**src/rtl/tim_ram_pkg.sv**
```systemverilog
// Shared widths and response-pipeline entry type for the RAM arbiter slice.
package tim_ram_pkg;

  localparam int ADDR_W_DEF = 4;
  localparam int DATA_W_DEF = 8;
  localparam int MAX_REQ    = 4;

  // Requester ids are sized for the largest supported requester count so the
  // pipeline entry type can live here, independent of the top's NUM_REQ.
  localparam int REQ_ID_W = $clog2(MAX_REQ);

  typedef struct packed {
    logic                valid;
    logic [REQ_ID_W-1:0] id;
  } resp_entry_t;

  function automatic logic [REQ_ID_W-1:0] next_id(input logic [REQ_ID_W-1:0] id,
                                                  input int num_req);
    if (int'(id) >= num_req - 1) return '0;
    return id + REQ_ID_W'(1);
  endfunction

endpackage

```
**src/rtl/tim_rr_arb.sv**
```systemverilog
// Combinational round-robin pick: scans upward from ptr with wrap, first requester wins.
module tim_rr_arb
  import tim_ram_pkg::*;
#(
  parameter int NUM_REQ = 2
) (
  input  logic [NUM_REQ-1:0]  req,
  input  logic [REQ_ID_W-1:0] ptr,
  output logic [NUM_REQ-1:0]  gnt,
  output logic [REQ_ID_W-1:0] winner,
  output logic                found
);

  always_comb begin
    gnt    = '0;
    winner = '0;
    found  = 1'b0;
    for (int off = 0; off < NUM_REQ; off++) begin
      if (!found && req[(int'(ptr) + off) % NUM_REQ]) begin
        found  = 1'b1;
        winner = REQ_ID_W'((int'(ptr) + off) % NUM_REQ);
        gnt[(int'(ptr) + off) % NUM_REQ] = 1'b1;
      end
    end
  end

endmodule

```
**src/rtl/tim_ram_arbiter.sv**
```systemverilog
// Round-robin sharing of one single-port registered-read RAM among NUM_REQ requesters.
module tim_ram_arbiter
  import tim_ram_pkg::*;
#(
  parameter int NUM_REQ = 2,
  parameter int ADDR_W  = ADDR_W_DEF,
  parameter int DATA_W  = DATA_W_DEF
) (
  input  logic                      clk,
  input  logic                      rst_n,
  input  logic [NUM_REQ-1:0]        req,
  input  logic [NUM_REQ-1:0]        we,
  input  logic [NUM_REQ*ADDR_W-1:0] addr,
  input  logic [NUM_REQ*DATA_W-1:0] wdata,
  output logic [NUM_REQ-1:0]        gnt,
  output logic [NUM_REQ-1:0]        rvalid,
  output logic [DATA_W-1:0]         rdata,
  output logic                      ram_e,
  output logic                      ram_we,
  output logic [ADDR_W-1:0]         ram_addr,
  output logic [DATA_W-1:0]         ram_di,
  input  logic [DATA_W-1:0]         ram_do
);

  logic [REQ_ID_W-1:0] ptr;
  logic [REQ_ID_W-1:0] winner;
  logic [NUM_REQ-1:0]  arb_gnt;
  logic                found;
  logic                accept;
  logic                sel_we;
  logic [ADDR_W-1:0]   sel_addr;
  logic [DATA_W-1:0]   sel_wdata;
  resp_entry_t         stage1;
  resp_entry_t         stage2;

  tim_rr_arb #(
    .NUM_REQ (NUM_REQ)
  ) u_arb (
    .req    (req),
    .ptr    (ptr),
    .gnt    (arb_gnt),
    .winner (winner),
    .found  (found)
  );

  // Grants are suppressed during reset so nothing transfers on a reset edge.
  assign gnt       = rst_n ? arb_gnt : '0;
  assign accept    = rst_n & found;
  assign sel_we    = we[int'(winner)];
  assign sel_addr  = addr[int'(winner)*ADDR_W +: ADDR_W];
  assign sel_wdata = wdata[int'(winner)*DATA_W +: DATA_W];

  always_ff @(posedge clk) begin
    if (!rst_n) begin
      ptr      <= '0;
      ram_e    <= 1'b0;
      ram_we   <= 1'b0;
      ram_addr <= '0;
      ram_di   <= '0;
      stage1   <= '0;
      stage2   <= '0;
    end else begin
      ram_e        <= accept;
      ram_we       <= accept & sel_we;
      stage1.valid <= accept & ~sel_we;
      stage1.id    <= winner;
      stage2       <= stage1;
      if (accept) begin
        ptr      <= next_id(winner, NUM_REQ);
        ram_addr <= sel_addr;
        ram_di   <= sel_wdata;
      end
    end
  end

  // stage2 lines up with the cycle in which the RAM's registered output is valid.
  always_comb begin
    rvalid = '0;
    if (stage2.valid) rvalid[int'(stage2.id)] = 1'b1;
  end

  assign rdata = ram_do;

endmodule

```
**config.mk**
```make
export PLATFORM = asap7
export DESIGN_NAME = tim_ram_arbiter
export DESIGN_NICKNAME = d
export VERILOG_FILES = /design/src/rtl/tim_ram_pkg.sv /design/src/rtl/tim_rr_arb.sv /design/src/rtl/tim_ram_arbiter.sv
export SDC_FILE = /design/constraint.sdc
export NUM_CORES = 1
export LEC_CHECK = 0
export ABC_AREA = 1
export BUFFER_PORTS_ARGS = -buffer_cell BUFx2_ASAP7_75t_R
export CORE_ASPECT_RATIO = 1.1
export CORE_UTILIZATION = 50
export CORNER = WC
export CTS_BUF_LIST = BUFx8_ASAP7_75t_R
export DETAILED_ROUTE_END_ITERATION = 16
export PLACE_DENSITY = 0.84
export SLEW_MARGIN = 20
export SYNTH_ARGS = -nofsm -noshare
export SYNTH_HDL_FRONTEND = slang
export SYNTH_HIERARCHICAL = 1
export SYNTH_MINIMUM_KEEP_SIZE = 0
export SYNTH_SLANG_ARGS = --single-unit
```
**constraint.sdc**
```tcl
# times in ps, capacitances in fF
create_clock -name clk -period 440 [get_ports clk]
set_input_delay 22 -clock clk [delete_from_list [all_inputs] [get_ports clk]]
set_output_delay 22 -clock clk [all_outputs]
set_load 0.5 [all_outputs]
```
==> results of run 1 <==
## flip-flops by register name (all words and copies together), names as in the netlist
signal	count
ptr	1
ram_di	8
stage2	3
stage1	3
ram_e	1
ram_we	1
ram_addr	4
## per-layer routing
| layer | global-route usage | part of all wire |
|---|---|---|
| M2 | 0.1118 | 0.35 |
| M3 | 0.1249 | 0.44 |
| M5 | 0.04264 | 0.11 |
| M4 | 0.03548 | 0.10 |
| M7 | 0 | 0 |
| M6 | 0 | 0 |
## through the flow
stage	setup slack, ps	hold WS (ps)	instance area, um2	util	power, W
2_1_floorplan	110.2	31.63	17.83	-	0.00006424
3_3_place_gp	83.80	44.01	20.91	0.6208	0.00006762
3_5_place_dp	74.10	44.01	20.91	0.6208	0.00006792
4_1_cts	23.90	3.891	21.56	0.6403	0.00009944
5_1_grt	10.20	3.853	21.56	0.6403	0.0001018
6_report	26.59	2.270	21.56	0.6403	0.00009890
## final timing paths
kind / start / to / slack, ps / cells past startpoint
worst max register to register: ptr[0]$_SDFFE_PN0P_ / ram_addr[0]$_SDFFE_PN0P_ / 72 / 8
worst max-delay path: ptr[0]$_SDFFE_PN0P_ / gnt[1] / 27 / 6
worst min-delay path: rst_n / stage1[0]$_SDFF_PN0_ / 2 / 2
worst min register to register: stage1[2]$_SDFF_PN0_ / stage2[2]$_SDFF_PN0_ / 73 / 1
## synthesized netlist by cell type (all sizes together)
library cell  instances  area, um2
NAND2                64      5.715
INV                  24      1.166
DFFHQN               21      6.124
AOI21                16      1.866
BUF                  16      1.720
AND2                  6     0.5249
NOR2                  5     0.4957
AND3                  2     0.1750
TIELO                 2    0.08748
## power by group through the flow
stage	Combinational, W	Sequential (W)	Clock (W)
after floorplan	0.0000157	0.0000485	0
after global placement	0.0000190	0.0000486	0
after detailed placement	0.0000193	0.0000486	0
after CTS	0.0000195	0.0000472	0.0000328
after global routing	0.0000204	0.0000472	0.0000342
final	0.0000193	0.0000471	0.0000325
## what timing repair did
item,CTS,global route
hold buffers,1,0
endpoints found under the hold margin,1,0
setup endpoints to repair,0,0
## placed cells by master (no fill, tap or decap)
cell       n
BUFx8      3
NOR2x1     4
DFFHQNx1  21
INVx1     20
AND2x2     6
BUFx3      1
INVx2      4
TIELOx1    1
AND3x1     2
INVx6      1
AOI21x1   16
BUFx2     48
NAND2x2    2
NAND2x1   62
NOR2x2     1
## logic make-up after synthesis
| kind of cell | after synthesis | synth area share |
|---|---|---|
| AO/OA/AOI/OAI | 16 | 0.1044 |
| buffers and inverters | 40 | 0.1615 |
| flip-flops | 21 | 0.3426 |
| other | 2 | 0.004894 |
| AND/OR/NAND/NOR | 77 | 0.3866 |
## layout make-up
cell class	count	share of cell area
well taps	44	0.05950
tie cells	1	0.002028
inverters	24	0.05409
clock inverters	1	0.002705
multi-input cells	93	0.4070
repair buffers	49	0.1663
flip-flops and latches	21	0.2840
clock buffers	3	0.02434
==> impl_metrics.csv, run 1 <==
group,metric,value,unit
clock_tree,clock-sinks,21,
setup_path,start_kind,"flop",
clock_tree,clk_pin_slew,24,ps
timing,period_minus_slack,413.4,ps
synth,syn_area_per_cell,0.1146,um2
power_and_ir_drop,p_int,0.00007341,W
timing,clock_skew,3.428,ps
setup_path,path_class,"flop to output pin",
clock_tree,cts_setup_buffers,0,
power_and_ir_drop,combPwrFrac,0.195,
grt,grt_pass1_vias,1289,
detailed_routing,wirelength,307,um
grt,grt_max_degree,17,
placement,routabilityCongestion,0.4788,
timing,fmax,2419,MHz
clock_tree,cts_resized,0,
die,io-pin-count,64,
layout,finalNonFillerCells,236,
clock_tree,numCtsBuffers,3,
layout,drive_above_1_share,0.3438,
detailed_routing,drc,0,
power_and_ir_drop,swShare,0.2553,
detailed_routing,dr_total_vias,1195,
setup_path,crit_top_cell,"INVx1",
layout,multiInputGateArea,8.777,um2
setup_path,cp.arrival,391,ps
clock_tree,htree_levels,1,
detailed_routing,ant_nets,0,
timing,fin_crit_sh,0.9396,
timing,relSlewSlack,0.3208,
timing,fin_tns_setup,0,ps
layout,diodes,0,
grt,grt_overflow,0,
layout,ff_latch_area,6.124,um2
clock_tree,clk_latency,64,ps
detailed_routing,wl_per_cell,1.301,um
run_status,status,"complete, no violations",
detailed_routing,wl_m3,136,um
die,die_w,7.700,um
die,die_height,8.270,um
setup_path,worst_setup_path_end_kind,"output pin",
timing,rsz0062_at_grt,"no",
setup_path,crit_chain,"INVx1, INVx1, AOI21x1, BUFx3, AND2x2, BUFx2",
grt,grt_pass1_wl,518,um
die,fp.coreArea,33.68,um2
synth,ys_types,16,
setup_path,path_max_fanout,12,
setup_path,cp_top_family,"buffers and inverters",
power_and_ir_drop,vdd_drop_max,4.134,mV
power_and_ir_drop,powerDensity,4586,mW/mm2
detailed_routing,viasPerCell,5.064,
flow_run,drv_cap,0,
layout,nets,231,
clock_tree,cts_tree,"built",
power_and_ir_drop,clockPowerShare,0.328,
synth,seq_area_frac_synth,0.3426,
layout,synthToLayoutAreaGrowth,20.64,%
synth,yosys_warnings,33,
timing,hold_viol,0,
setup_path,max_stage_delay,76,ps
detailed_routing,first_pass_iters,2,
timing,worst_pin_slew,217.3,ps
setup_path,path_buf_inv,4,
detailed_routing,drt_iter0_markers,13,
synth,ys_ff_latch,21,
grt,grt_usage,0.06403,
setup_path,cp_slowest_cell,"DFFHQNx1",
die,initial_core_util,0.5307,
timing,setup_viol,0,
die,dieArea,63.68,um2
synth,syn_inst,156,
detailed_routing,route.m4.wl,31,um
clock_tree,cts_root_buf,"BUFx8",
clock_tree,clock_path_buffers,2,
power_and_ir_drop,power_frac_seq,0.477,
placement,portBuffers,47,
setup_path,cp.required,418,ps
placement,dp.cells,231,
die,placementRows,22,
hold_path,hold_path_class,"input port to flop",
layout,fill_cells,198,
detailed_routing,drt-m2-wl,106,um
power_and_ir_drop,switching_power,0.00002525,W
placement,dp_hpwl,255.6,um
timing,slew_violations,0,
synth,netlist_area,17.88,um2
power_and_ir_drop,p_leak,237.1,nW
Note: power is estimated with default switching activity, not from simulation.
==> run 2: changes to the inputs <==
--- a/config.mk
+++ b/config.mk
@@ -5,14 +5,13 @@
 export SDC_FILE = /design/constraint.sdc
 export NUM_CORES = 1
 export LEC_CHECK = 0
-export ABC_AREA = 1
 export BUFFER_PORTS_ARGS = -buffer_cell BUFx2_ASAP7_75t_R
 export CORE_ASPECT_RATIO = 1.1
-export CORE_UTILIZATION = 50
+export CORE_UTILIZATION = 47
 export CORNER = WC
 export CTS_BUF_LIST = BUFx8_ASAP7_75t_R
 export DETAILED_ROUTE_END_ITERATION = 16
-export PLACE_DENSITY = 0.84
+export PLACE_DENSITY = 0.89
 export SLEW_MARGIN = 20
 export SYNTH_ARGS = -nofsm -noshare
 export SYNTH_HDL_FRONTEND = slang
==> impl_metrics.csv, run 2 <==
group,metric,value,unit
setup_path,cp_slowest_cell,"DFFHQNx1",
placement,portBuffers,47,
timing,setup_viol,0,
timing,relSlewSlack,0.2737,
synth,netlist_area,15.05,um2
detailed_routing,wl_m3,122,um
timing,fmax,2785,MHz
flow_run,drv_cap,0,
timing,period_minus_slack,359.0,ps
setup_path,worst-r2r-cell-count,6,
setup_path,r2r_start,"ptr[0]$_SDFFE_PN0P_",
power_and_ir_drop,p_leak,239.8,nW
layout,final_common_cell,"BUFx2",
die,die_height,7.933,um
setup_path,rrSetupSlack,81,ps
clock_tree,numCtsBuffers,3,
grt,grt_overflow,0,
timing,clock_skew,2.216,ps
grt,grt_pass1_vias,1129,
clock_tree,cts_setup_buffers,0,
setup_path,worst_setup_path_end_kind,"flop",
die,die_w,7.394,um
setup_path,start_kind,"flop",
synth,yosys.area.top_type,"DFFHQNx1",
timing,slew_violations,0,
setup_path,path_max_fanout,17,
hold_path,hp-start,"rst_n",
placement,dp.cells,191,
run_status,status,"complete, no violations",
timing,hold_viol,0,
clock_tree,htree_levels,1,
clock_tree,clock_path_buffers,2,
layout,largest_reg_flops,8,
synth,synth-async-reset-ratio,0,
setup_path,max_stage_delay,80,ps
detailed_routing,wirelength,253,um
clock_tree,clock-sinks,21,
hold_path,min_path_cells,3,
synth,yosys_warnings,33,
grt,grt_max_degree,18,
setup_path,cp.arrival,395,ps
synth,syn_area_per_cell,0.1286,um2
layout,reg_top3,"ram_di x8, ram_addr x4",
layout,drive_above_1_share,0.5394,
timing,fin_tns_setup,0,ps
detailed_routing,drc,0,
setup_path,crit_top_cell,"INVx1",
die,placementRows,21,
timing,fin_crit_sh,0.8160,
synth,synth_top_flop_cell,"DFFHQNx1",
synth,synth_top_area_share,0.4070,
detailed_routing,viasPerCell,5.150,
clock_tree,cts_tree,"built",
layout,final_cell_mix,"BUFx2 (60), DFFHQNx1 (21), INVx1 (19), AND2x2 (19), AOI21x1 (14)",
setup_path,reg2reg_to,"ram_di[2]$_SDFFE_PN0P_",
setup_path,crit_chain,"INVx1, OA21x2, INVx1, BUFx2, AOI21x1, OAI22x1",
die,dieArea,58.66,um2
placement,dp_hpwl,213.3,um
die,fp.coreArea,30.31,um2
grt,grt_usage,0.05939,
clock_tree,clk_latency,63,ps
clock_tree,clk_pin_slew,23,ps
power_and_ir_drop,powerDensity,5072,mW/mm2
detailed_routing,dr_total_vias,1066,
synth,syn_inst,117,
hold_path,hold_path_class,"input port to flop",
timing,rsz0062_at_grt,"no",
synth,netlist_top_cells_count,"DFFHQNx1 (21), AND2x2 (19), INVx1 (19)",
detailed_routing,first_pass_iters,4,
setup_path,cp.required,476,ps
synth,ys_ff_latch,21,
hold_path,holdPathEnd,"ptr[0]$_SDFFE_PN0P_",
placement,routabilityCongestion,0.4808,
layout,synthToLayoutAreaGrowth,30.91,%
die,initial_core_util,0.4964,
detailed_routing,drt_iter0_markers,11,
timing,worst_pin_slew,232.4,ps
synth,ys_types,21,
layout,fill_cells,145,
layout,top_register,"ram_di",
detailed_routing,route.m4.wl,21,um
synth,synth.most_common_cell,"DFFHQNx1",
layout,nets,204,
die,io-pin-count,64,
detailed_routing,ant_nets,0,
synth,seq_area_frac_synth,0.4070,
clock_tree,cts_root_buf,"BUFx8",
detailed_routing,drt-m2-wl,84,um
grt,grt_pass1_wl,444,um
layout,finalNonFillerCells,207,
synth,synth.area.top_cells,"DFFHQNx1 (41%), OAI22x1 (12%), AND2x2 (11%)",
layout,diodes,0,
setup_path,path_class,"flop to flop",
detailed_routing,wl_per_cell,1.222,um
power_and_ir_drop,vdd_drop_max,3.482,mV
-- run 2: changes by cell type after synthesis, moves of 2 or more --
cell     delta
OAI22x1    +12
NAND2x2     -2
NAND2x1    -61
BUFx6f      -2
INVx2       -2
AND2x2     +13
BUFx2       +2
AOI21x1     -2
-- run 2: area by class of cell --
class | instances | area (um2) | area share
sequential | 21 | 6.124 | 0.3109
tie | 1 | 0.04374 | 0.002221
clock inverter | 1 | 0.05832 | 0.002961
timing repair buffer | 60 | 4.374 | 0.2221
tap | 42 | 1.225 | 0.06218
inverter | 21 | 1.035 | 0.05255
multi-input combinational | 58 | 6.313 | 0.3205
clock buffer | 3 | 0.5249 | 0.02665
-- run 2: what timing repair did --
action | 4_1_cts | 5_1_grt
gates resized for setup | 0 | 0
hold buffers | 12 | 0
hold endpoints to repair | 12 | 0
-- run 2: critical path: cells and delay by family, from the launching register on --
kind / cells / cell delay [ps]
compound gates: 3 / 125
buf+inv: 3 / 124
flops: 1 / 80
-- run 2: how the worst max path moves through the flow --
stage                   startpoint                  endpoint  slack (ps)  depth (start not counted)
2_1_floorplan  ptr[0]$_SDFFE_PN0P_  ram_addr[1]$_SDFFE_PN0P_          87                          7
4_1_cts        ptr[0]$_SDFFE_PN0P_    ram_di[2]$_SDFFE_PN0P_          78                          6
3_3_place_gp   ptr[0]$_SDFFE_PN0P_    ram_di[3]$_SDFFE_PN0P_          87                          6
6_report       ptr[0]$_SDFFE_PN0P_    ram_di[2]$_SDFFE_PN0P_          81                          6
3_5_place_dp   ptr[0]$_SDFFE_PN0P_    ram_di[7]$_SDFFE_PN0P_          81                          6
5_1_grt        ptr[0]$_SDFFE_PN0P_    ram_di[5]$_SDFFE_PN0P_          59                          6
-- run 2: per-stage QoR --
step | hold WS [ps] | util | power [W] | worst slack [ps] | instance area, um2
2_1_floorplan | 34.30 | - | 0.00006366 | 87.24 | 15.00
3_3_place_gp | 44.01 | 0.6017 | 0.00006780 | 86.58 | 18.24
3_5_place_dp | 44.01 | 0.6017 | 0.00006810 | 80.53 | 18.24
6_report | 8.772 | 0.6498 | 0.00009992 | 80.97 | 19.70
4_1_cts | 9.475 | 0.6498 | 0.0001005 | 77.82 | 19.70
5_1_grt | 11.45 | 0.6498 | 0.0001028 | 59.09 | 19.70
-- run 2: cell families (layout without fill, tap and decap cells) --
group / after synthesis / in the layout / synth area share
other cells: 2 / 1 / 0.005814
simple gates: 30 / 30 / 0.1822
compound gates: 28 / 28 / 0.2374
flops: 21 / 21 / 0.4070
buf+inv: 36 / 85 / 0.1676
-- run 2: layer usage --
metal,track usage,up-vias,share of wire
M7,0,-,0
M6,0.005787,0,0
M5,0.03515,6,0.095
M4,0.02015,37,0.083
M3,0.1216,54,0.48
M2,0.1108,517,0.33
M1,-,452,-
-- run 2: report_power, final --
group	internal, W	switching (W)	total [W]	leakage [nW]
Combinational	0.0000103	0.00000868	0.0000192	172
Clock	0.0000186	0.0000135	0.0000321	10.6
Sequential	0.0000473	0.00000127	0.0000486	56.9
Total	0.0000763	0.0000234	0.0000999	240
==> run 3: changes to the inputs <==
--- a/config.mk
+++ b/config.mk
@@ -7,11 +7,11 @@
 export LEC_CHECK = 0
 export BUFFER_PORTS_ARGS = -buffer_cell BUFx2_ASAP7_75t_R
 export CORE_ASPECT_RATIO = 1.1
-export CORE_UTILIZATION = 47
+export CORE_UTILIZATION = 43
 export CORNER = WC
 export CTS_BUF_LIST = BUFx8_ASAP7_75t_R
 export DETAILED_ROUTE_END_ITERATION = 16
-export PLACE_DENSITY = 0.89
+export PLACE_DENSITY = 0.87
 export SLEW_MARGIN = 20
 export SYNTH_ARGS = -nofsm -noshare
 export SYNTH_HDL_FRONTEND = slang
==> constraint.sdc (replaced) <==
# times in ps, capacitances in fF
create_clock -name clk -period 300 [get_ports clk]
set_input_delay 15 -clock clk [delete_from_list [all_inputs] [get_ports clk]]
set_output_delay 15 -clock clk [all_outputs]
set_load 0.5 [all_outputs]
==> impl_metrics.csv, run 3 (same netlist as run 2, synthesis figures left out) <==
group,metric,value,unit
timing,setup_viol,1,
die,io-pin-count,64,
layout,fill_cells,175,
layout,reg_top3,"ram_di x8, ram_addr x4",
layout,fin_util,0.6267,
hold_path,hold_path_class,"input port to flop",
clock_tree,clock-sinks,21,
placement,dp_hpwl,237.5,um
setup_path,crit_top_cell,"BUFx6f",
power_and_ir_drop,p_leak,263.8,nW
layout,multiInputGateArea,6.371,um2
timing,fin_tns_setup,-3.009,ps
setup_path,worst_setup_path_end_kind,"output pin",
setup_path,path_buf_inv,3,
power_and_ir_drop,vdd_drop_max,5.041,mV
detailed_routing,first_pass_iters,2,
layout,ff_latch_area,6.124,um2
timing,worst_pin_slew,97.21,ps
clock_tree,clk_latency,63,ps
placement,routabilityCongestion,0.4676,
layout,diodes,0,
setup_path,path_max_fanout,2,
die,dieArea,62.68,um2
timing,period_minus_slack,303.0,ps
die,fp.coreArea,33.04,um2
detailed_routing,wl_m3,139,um
setup_path,cp.required,285,ps
layout,top_register,"ram_di",
detailed_routing,drt_iter0_markers,5,
clock_tree,clk_pin_slew,23,ps
timing,clock_skew,2.324,ps
timing,rsz0062_at_grt,"yes",
timing,hold_viol,0,
grt,grt_usage,0.06106,
layout,nets,210,
grt,grt_max_degree,13,
layout,final_cell_mix,"BUFx2 (59), DFFHQNx1 (21), INVx1 (18), AND2x2 (18), AOI21x1 (14)",
setup_path,cp_slowest_cell,"DFFHQNx1",
die,die_w,7.640,um
grt,grt_overflow,0,
timing,fmax,3300,MHz
layout,final_common_cell,"BUFx2",
detailed_routing,drt-m2-wl,85,um
setup_path,path_class,"flop to output pin",
clock_tree,htree_levels,1,
clock_tree,cts_root_buf,"BUFx8",
setup_path,start_kind,"flop",
detailed_routing,route.m4.wl,31,um
layout,drive_above_1_share,0.5614,
power_and_ir_drop,powerDensity,7279,mW/mm2
timing,fin_crit_sh,1.010,
die,initial_core_util,0.4554,
setup_path,max_stage_delay,81,ps
run_status,status,"complete, but fails checks",
setup_path,crit_chain,"INVx1, OA21x2, BUFx6f, AND2x4, BUFx6f",
grt,grt_pass1_vias,1170,
die,placementRows,22,
detailed_routing,wl_per_cell,1.340,um
grt,grt_pass1_wl,486,um
detailed_routing,viasPerCell,5.116,
detailed_routing,wirelength,288,um
timing,setup_ws,-3.009,ps
setup_path,cp_top_family,"flip-flops",
timing,slew_violations,0,
setup_path,cp.arrival,288,ps
timing,relSlewSlack,0.6962,
layout,synthToLayoutAreaGrowth,37.59,%
detailed_routing,dr_total_vias,1100,
placement,portBuffers,47,
hold_path,min_path_cells,3,
setup_path,cp.depth,5,
detailed_routing,routed.top_layer,"M5",
layout,largest_reg_flops,8,
run_status,violations,"setup timing",
clock_tree,clock_path_buffers,2,
detailed_routing,drc,0,
setup_path,worst-r2r-cell-count,7,
detailed_routing,ant_nets,0,
flow_run,drv_cap,0,
clock_tree,numCtsBuffers,3,
clock_tree,cts_tree,"built",
die,die_height,8.204,um
## run 3: repair_timing
action / 4_1_cts / 5_1_grt
hold buffers: 12 / 0
setup buffers: 3 / 0
resized for setup: 4 / 6
hold endpoints to repair: 12 / 0
endpoints found under the setup margin: 1 / 16
pin swaps: 1 / 6
## run 3: area by class of cell
class                   instances  share of cell area
clock buffers                   3             0.02535
clock inverters                 1            0.002817
inverters                      21             0.05141
multi-input cells              58              0.3077
flip-flops and latches         21              0.2958
well taps                      44             0.06197
tie cells                       1            0.002113
repair buffers                 66              0.2528
## run 3: worst paths after layout
| path | endpoint | from | slack, ps |
|---|---|---|---|
| hold reg to reg | stage2[0]$_SDFF_PN0_ | stage1[0]$_SDFF_PN0_ | 72 |
| setup reg to reg | ram_di[2]$_SDFFE_PN0P_ | ptr[0]$_SDFFE_PN0P_ | 4 |
| setup / recovery | gnt[1] | ptr[0]$_SDFFE_PN0P_ | -3 |
| hold / removal | stage2[0]$_SDFF_PN0_ | rst_n | 4 |
## run 3: routing by layer
metal / vias up / track usage
M1: 464 / -
M2: 516 / 0.09791
M3: 72 / 0.1280
M4: 48 / 0.02628
M5: 0 / 0.04730
M6: 0 / 0
M7: - / 0
## run 3: through the flow
stage | hold WS (ps) | setup slack (ps) | cells | area, um2 | power [W]
detailed placement | 30.01 | 2.882 | 196 | 18.71 | 0.0001013
finish | 3.705 | -3.009 | 215 | 20.70 | 0.0001507
CTS | 3.303 | 0.4756 | 215 | 20.50 | 0.0001503
floorplan | 27.30 | 0.02398 | 116 | 15.16 | 0.00009403
global route | 3.487 | -13.88 | 215 | 20.70 | 0.0001553
global placement | 30.01 | 10.89 | 196 | 18.71 | 0.0001007
## run 3: where the power goes
group | internal, W | switching (W) | total [W] | leakage [nW]
Sequential | 0.0000694 | 0.00000194 | 0.0000714 | 56.9
Clock | 0.0000273 | 0.0000204 | 0.0000477 | 10.6
Combinational | 0.0000177 | 0.0000136 | 0.0000316 | 196
## run 3: worst min-delay path, stage by stage
cell and delay [ps]:
BUFx2 40, INVx8 17, NOR2x1 14
